--- src/rtl/pc_control_unit.sv ---
// pc_control_unit: program counter plus instruction decoder and branch-target LUT.
//
// Ports:
//   clk          rising-edge clock
//   reset        asynchronous active-low reset (clears prog_ctr only)
//   mach_code    9-bit instruction word; op = mach_code[8:4], LUT index = mach_code[3:0]
//   branch_flag  registered ALU flag qualifying conditional branches
//   reljump_en   relative-jump request (prog_ctr + target)
//   prog_ctr     current program counter (registered)
//   target       LUT branch target, 16 * mach_code[3:0] (combinational)
//   absjump      taken absolute branch = BranchInst & branch_flag (combinational)
//   InstType     00 R-type, 01 I-type, 11 move-immediate
//   BranchInst, MemRead, MemWrite, ALUSrc, RegWrite, MemtoReg, ALUOp
//                datapath controls decoded combinationally from op
module pc_control_unit #(
    parameter int unsigned D = 12
) (
    input  logic         clk,
    input  logic         reset,
    input  logic [8:0]   mach_code,
    input  logic         branch_flag,
    input  logic         reljump_en,
    output logic [D-1:0] prog_ctr,
    output logic [D-1:0] target,
    output logic         absjump,
    output logic [1:0]   InstType,
    output logic         BranchInst,
    output logic         MemRead,
    output logic         MemWrite,
    output logic         ALUSrc,
    output logic         RegWrite,
    output logic         MemtoReg,
    output logic [3:0]   ALUOp
);

    localparam int unsigned OP_W  = 5;
    localparam int unsigned IDX_W = 4;

    localparam logic [OP_W-1:0] OP_LOAD   = 5'b01000;
    localparam logic [OP_W-1:0] OP_STORE  = 5'b01001;
    localparam logic [OP_W-1:0] OP_BRANCH = 5'b01010;

    logic [OP_W-1:0]  op;
    logic [IDX_W-1:0] lut_idx;
    logic [D-1:0]     pc_next;

    assign op      = mach_code[8:4];
    assign lut_idx = mach_code[3:0];

    // Instruction decoder; op[4:3] selects the instruction class.
    always_comb begin
        InstType   = 2'b00;
        BranchInst = 1'b0;
        MemRead    = 1'b0;
        MemWrite   = 1'b0;
        ALUSrc     = 1'b0;
        RegWrite   = 1'b0;
        MemtoReg   = 1'b0;
        ALUOp      = 4'b1111;

        unique case (op[4:3])
            2'b00: begin
                // R-type: low opcode bits pass straight through as the ALU function
                RegWrite = 1'b1;
                ALUSrc   = 1'b1;
                ALUOp    = {1'b0, op[2:0]};
            end
            2'b01: begin
                if (op == OP_LOAD) begin
                    MemRead  = 1'b1;
                    MemtoReg = 1'b1;
                    RegWrite = 1'b1;
                    ALUSrc   = 1'b1;
                    ALUOp    = 4'b1000;
                end else if (op == OP_STORE) begin
                    MemWrite = 1'b1;
                    ALUSrc   = 1'b1;
                    ALUOp    = 4'b1000;
                end else if (op == OP_BRANCH) begin
                    BranchInst = 1'b1;
                end
                // remaining 01xxx codes are reserved and decode as NOP
            end
            2'b10: begin
                // I-type: op[2:0] are register bits, not function bits
                InstType = 2'b01;
                RegWrite = 1'b1;
                ALUOp    = 4'b0000;
            end
            default: begin
                InstType = 2'b11;
                RegWrite = 1'b1;
            end
        endcase
    end

    // Branch-target LUT: entry n is 16*n.
    assign target = D'({lut_idx, 4'b0000});

    assign absjump = BranchInst & branch_flag;

    // Next PC; absolute jump has priority over relative jump. Sums wrap modulo 2^D.
    always_comb begin
        pc_next = prog_ctr + D'(1);
        if (absjump) begin
            pc_next = target;
        end else if (reljump_en) begin
            pc_next = prog_ctr + target;
        end
    end

    // Program counter register.
    always_ff @(posedge clk or negedge reset) begin
        if (!reset) begin
            prog_ctr <= '0;
        end else begin
            prog_ctr <= pc_next;
        end
    end

endmodule

--- config.mk ---
export PLATFORM = asap7
export DESIGN_NAME = pc_control_unit
export DESIGN_NICKNAME = d
export VERILOG_FILES = /design/src/rtl/pc_control_unit.sv
export SDC_FILE = /design/constraint.sdc
export NUM_CORES = 1
export LEC_CHECK = 0
export BUFFER_PORTS_ARGS = -buffer_cell BUFx4_ASAP7_75t_R
export CAP_MARGIN = 20
export CELL_PAD_IN_SITES_DETAIL_PLACEMENT = 1
export CELL_PAD_IN_SITES_GLOBAL_PLACEMENT = 1
export CORE_MARGIN = 1
export CORE_UTILIZATION = 41
export CORNER = BC
export CTS_BUF_LIST = BUFx4_ASAP7_75t_R
export DETAILED_ROUTE_END_ITERATION = 16
export PLACE_DENSITY = 0.95
export SLEW_MARGIN = 30
export SYNTH_ARGS = -nofsm -noshare
export SYNTH_HDL_FRONTEND = slang
export SYNTH_SLANG_ARGS = --single-unit
--- constraint.sdc ---
# times in ps, capacitances in fF
create_clock -name clk -period 419 [get_ports clk]
set_input_delay 104.75 -clock clk [delete_from_list [all_inputs] [get_ports clk]]
set_output_delay 104.75 -clock clk [all_outputs]
set_load 2 [all_outputs]
# ---- Word-level counts from Yosys, hierarchy flattened
# Index checks and enable logic that the tools add are counted.
dict set report totals {
  reg_bits 12
  output_inout_bits 37
  elab_cells 29
}
dict set report classes {
  add_sub_neg 2
  n_eq_ne 5
  n_mux 18
  bitwise_logic 1
  reduce_logical 2
}
# operator n
set ops {}
lappend ops {{$mux 12} 2}
lappend ops {{$eq 5x4->1 const B} 3}
lappend ops {{$add 12x1->12 const B} 1}
lappend ops {{$add 12x8->12} 1}
lappend ops {{$pmux 4 s3} 1}
lappend ops {{$mux 1} 11}
lappend ops {{$mux 3} 2}
lappend ops {{$pmux 2 s2} 1}
lappend ops {{$eq 2x1->1 const B} 1}
lappend ops {{$eq 2x2->1 const B} 1}
lappend ops {{$logic_not 2->1} 1}
lappend ops {{$pmux 1 s2} 1}
lappend ops {{$reduce_or 2->1} 1}
lappend ops {{$and 1x1->1} 1}

# ---- Longest topological paths before layout
dict set report depth {
  word_depth 7
  depth_mapped 8
}

# ---- Least setup slack after synthesis
# Ideal clock, no wire load.
dict set report synth_timing {
  path_type {input to output}
  start {in mach_code[6]}
  end {out absjump}
  arrival_time_ps 181.8
  setup_slack_ps 132.4
  stages 3
  cell_sequence {OR2x2 OR5x2 INVx3}
}
dict set report synth_between {
  elab_chain_len 6
  word_cells_on_any_way 8
  cone_classes {eq/ne: 3; mux: 4; bitwise: 1}
}
# element line_no
set synth_rtl {}
lappend synth_rtl {{from (decl)} 20} ;# input logic [8:0] mach_code,
lappend synth_rtl {{$eq 5x4->1} 79} ;# end else if (op == OP_BRANCH) begin
lappend synth_rtl {{$mux 1} 79}
lappend synth_rtl {{$mux 1} 75} ;# end else if (op == OP_STORE) begin
lappend synth_rtl {{$mux 1 *} 69} ;# if (op == OP_LOAD) begin
lappend synth_rtl {{$mux 1 *} 61} ;# unique case (op[4:3])
lappend synth_rtl {{$and 1x1->1 *} 100} ;# assign absjump = BranchInst & branch_flag;
lappend synth_rtl {{to (decl)} 25} ;# output logic absjump,
# Every way passes the cells marked *; elsewhere a longest branch is shown, timed or not.

# ---- Worst setup path in the final report
# Same ends and word-level chain as after synthesis.

==> metrics.yaml <==
drv_slew: 0
cts-root-buf: "BUFx4"
relSlewSlack_pct: 79.4
cts_max_level: 1
die_w_um: 8.45
mappedNetlistArea_um2: 17.0
drc_errors: 0
grt_pass1_vias: 1484
clockBufferDepth: 2
core-area_um2: 39.6
synth_compound_area_share_pct: 27.4
critPathMaxFanout: 15
grt.total_usage_pct: 7.53
ir_worst_vdd_mv: 3.24
worst_slack_ps: 69.8
reg_top3: "prog_ctr x12"
yosysWarnings: 1
ys.flop_type: "DFFASRHQNx1"
synth_seq_area_share_pct: 26.7
clkLatencyLatePin_ps: 37
p_per_area_nw_per_um2: 16400
detail_route.wl_per_cell_um: 1.77
clk_pin_slew_ps: 12
cap_violations: 0
synthCells: 148
start_util_pct: 43.1
die_h_um: 8.45
grt_max_degree: 16
synth-xor-area-share_pct: 2.82
die_area_um2: 71.4
setup_viol_count_final: 0
place_ws_ps: 70.7
finalPower_w: 0.000366
min_period_ps: 349
drt-initial-drc-count: 23
place_congestion: 0.509
hold_class: "reg -> reg"
fin_area_um2: 22.3
status: "finished, final reports clean"
leakage_nw: 12.4
crit_type: "in -> out"
pin_count: 50
cp.required_ps: 314
cts_buffers: 3
ys_ff_latch: 12
fmax_mhz: 2860
synth.avg_cell_area_um2: 0.115
worstPathArrival_ps: 245
rsz0062_at_grt: "false"
fillCellCount: 319
yosys-top-cells-area: "DFFASRHQNx1 27%, BUFx2 7.7%, AO21x1 7.2%"
dr.pass1.iters: 2
cts_sinks: 12
synth_top_cells_by_count: "23 x INVx1, 18 x BUFx2, 14 x AO21x1"
synth_top_area_share_pct: 26.7
largest_register_ffs: 12
routed_wirelength_um: 421
drive_gt1_share_pct: 45.3
endpoint_kind: "primary output"
overflow: 0
antenna_cells: 0
finalCritPeriodShare_pct: 83.4
synth_top_cell_by_area: "DFFASRHQNx1"
worst_pin_slew_ps: 66.0
synthArstFlopShare_pct: 100
fin_tns_setup_ps: 0
ant_nets: 0
port_buffers: 41
rows: 23
post-synth-top-count-cell: "INVx1"
fin_nets: 207
cp-start-kind: "primary input"
cts-hold-fix-buffers: 0
vias: 1490
via_per_inst: 6.26
synth-simple-area-share_pct: 26.1
area_growth_pct: 31.0
postPlaceCellArea_um2: 22.0
dp_hpwl_um: 341
finClkSkew_ps: 1.51
synth_fa_ha_area_share_pct: 1.97
fin_util_pct: 56.4
hold_viol: 0
cts_tree: "built"
cts_resized: 0
cts_setup_buffers: 0
synth_comb_area_leader: "compound AO/OA/AOI/OAI gates"
largest-register: "prog_ctr"
synth_cell_types: 40
grt_first_pass_wirelength_um: 669
[worst max-delay path, cell delays in order]
cell	delay, ps
BUFx4	18
OR2x2	18
OR5x2	59
INVx3	19
BUFx4	23
[cell type report]
cell class	count	area (µm²)	area share, %
inverters	24	1.08	4.83
flip-flops and latches	12	4.55	20.4
well taps	46	1.34	6.01
clock buffers	3	0.306	1.37
clock inverters	1	0.0583	0.261
repair buffers	41	4.18	18.7
multi-input cells	91	9.93	44.5
tie cells	20	0.875	3.92
[cells in the final DEF, fill, tap and decap left out, drive strengths merged, types with 2 or more instances in the layout]
cell type	n
AND2	10
AND3	5
AND4	2
AO21	16
AO211	2
AO32	3
BUF	44
DFFASRHQN	12
INV	25
NAND2	11
NOR2	5
OA21	6
OA211	4
OR2	4
OR3	3
OR4	4
OR5	2
TIEHI	12
TIELO	8
XNOR2	2
[cells by family (layout without fill, tap and decap cells)]
group / after synthesis / count (layout)
AOI/OAI and AO/OA: 39 / 39
xor gates and xnor gates: 3 / 3
other: 2 / 20
adders and majority gates: 2 / 2
buffers and inverters: 43 / 69
DFF: 12 / 12
and+or+nand+nor: 47 / 47
[routing by layer]
metal	GRT usage [%]	wire (µm)	up-vias
M7	0	0	-
M6	0	0	0
M5	3.78	34	0
M4	2.70	39	33
M3	16.4	207	103
M2	13.9	140	800
M1	-	-	554
[final timing paths]
path,end,startpoint,cells after the start,slack [ps]
worst max-delay path,absjump,mach_code[6],5,70
min in group asynchronous,prog_ctr[4]$_DFF_PN0_,reset,1,68
max in group asynchronous,prog_ctr[11]$_DFF_PN0_,reset,1,340
worst max register to register,prog_ctr[8]$_DFF_PN0_,prog_ctr[4]$_DFF_PN0_,7,202
worst min register to register,prog_ctr[11]$_DFF_PN0_,prog_ctr[11]$_DFF_PN0_,3,56
worst min-delay path,prog_ctr[11]$_DFF_PN0_,prog_ctr[11]$_DFF_PN0_,3,56
[report_power, final]
group	internal [W]	switching, W	leakage [nW]	total [W]
clock	0.0000179	0.0000154	0.261	0.0000333
sequential	0.0000762	0.0000352	1.40	0.000111
combinational	0.000127	0.0000943	10.7	0.000221
[stage by stage]
step	hold slack [ps]	cells
global placement	53.7	234
global route	57.9	238
floorplan	51.2	166
detailed placement	56.1	234
finish	56.1	238
CTS	56.3	238
Power figures use the tool's default switching activity.
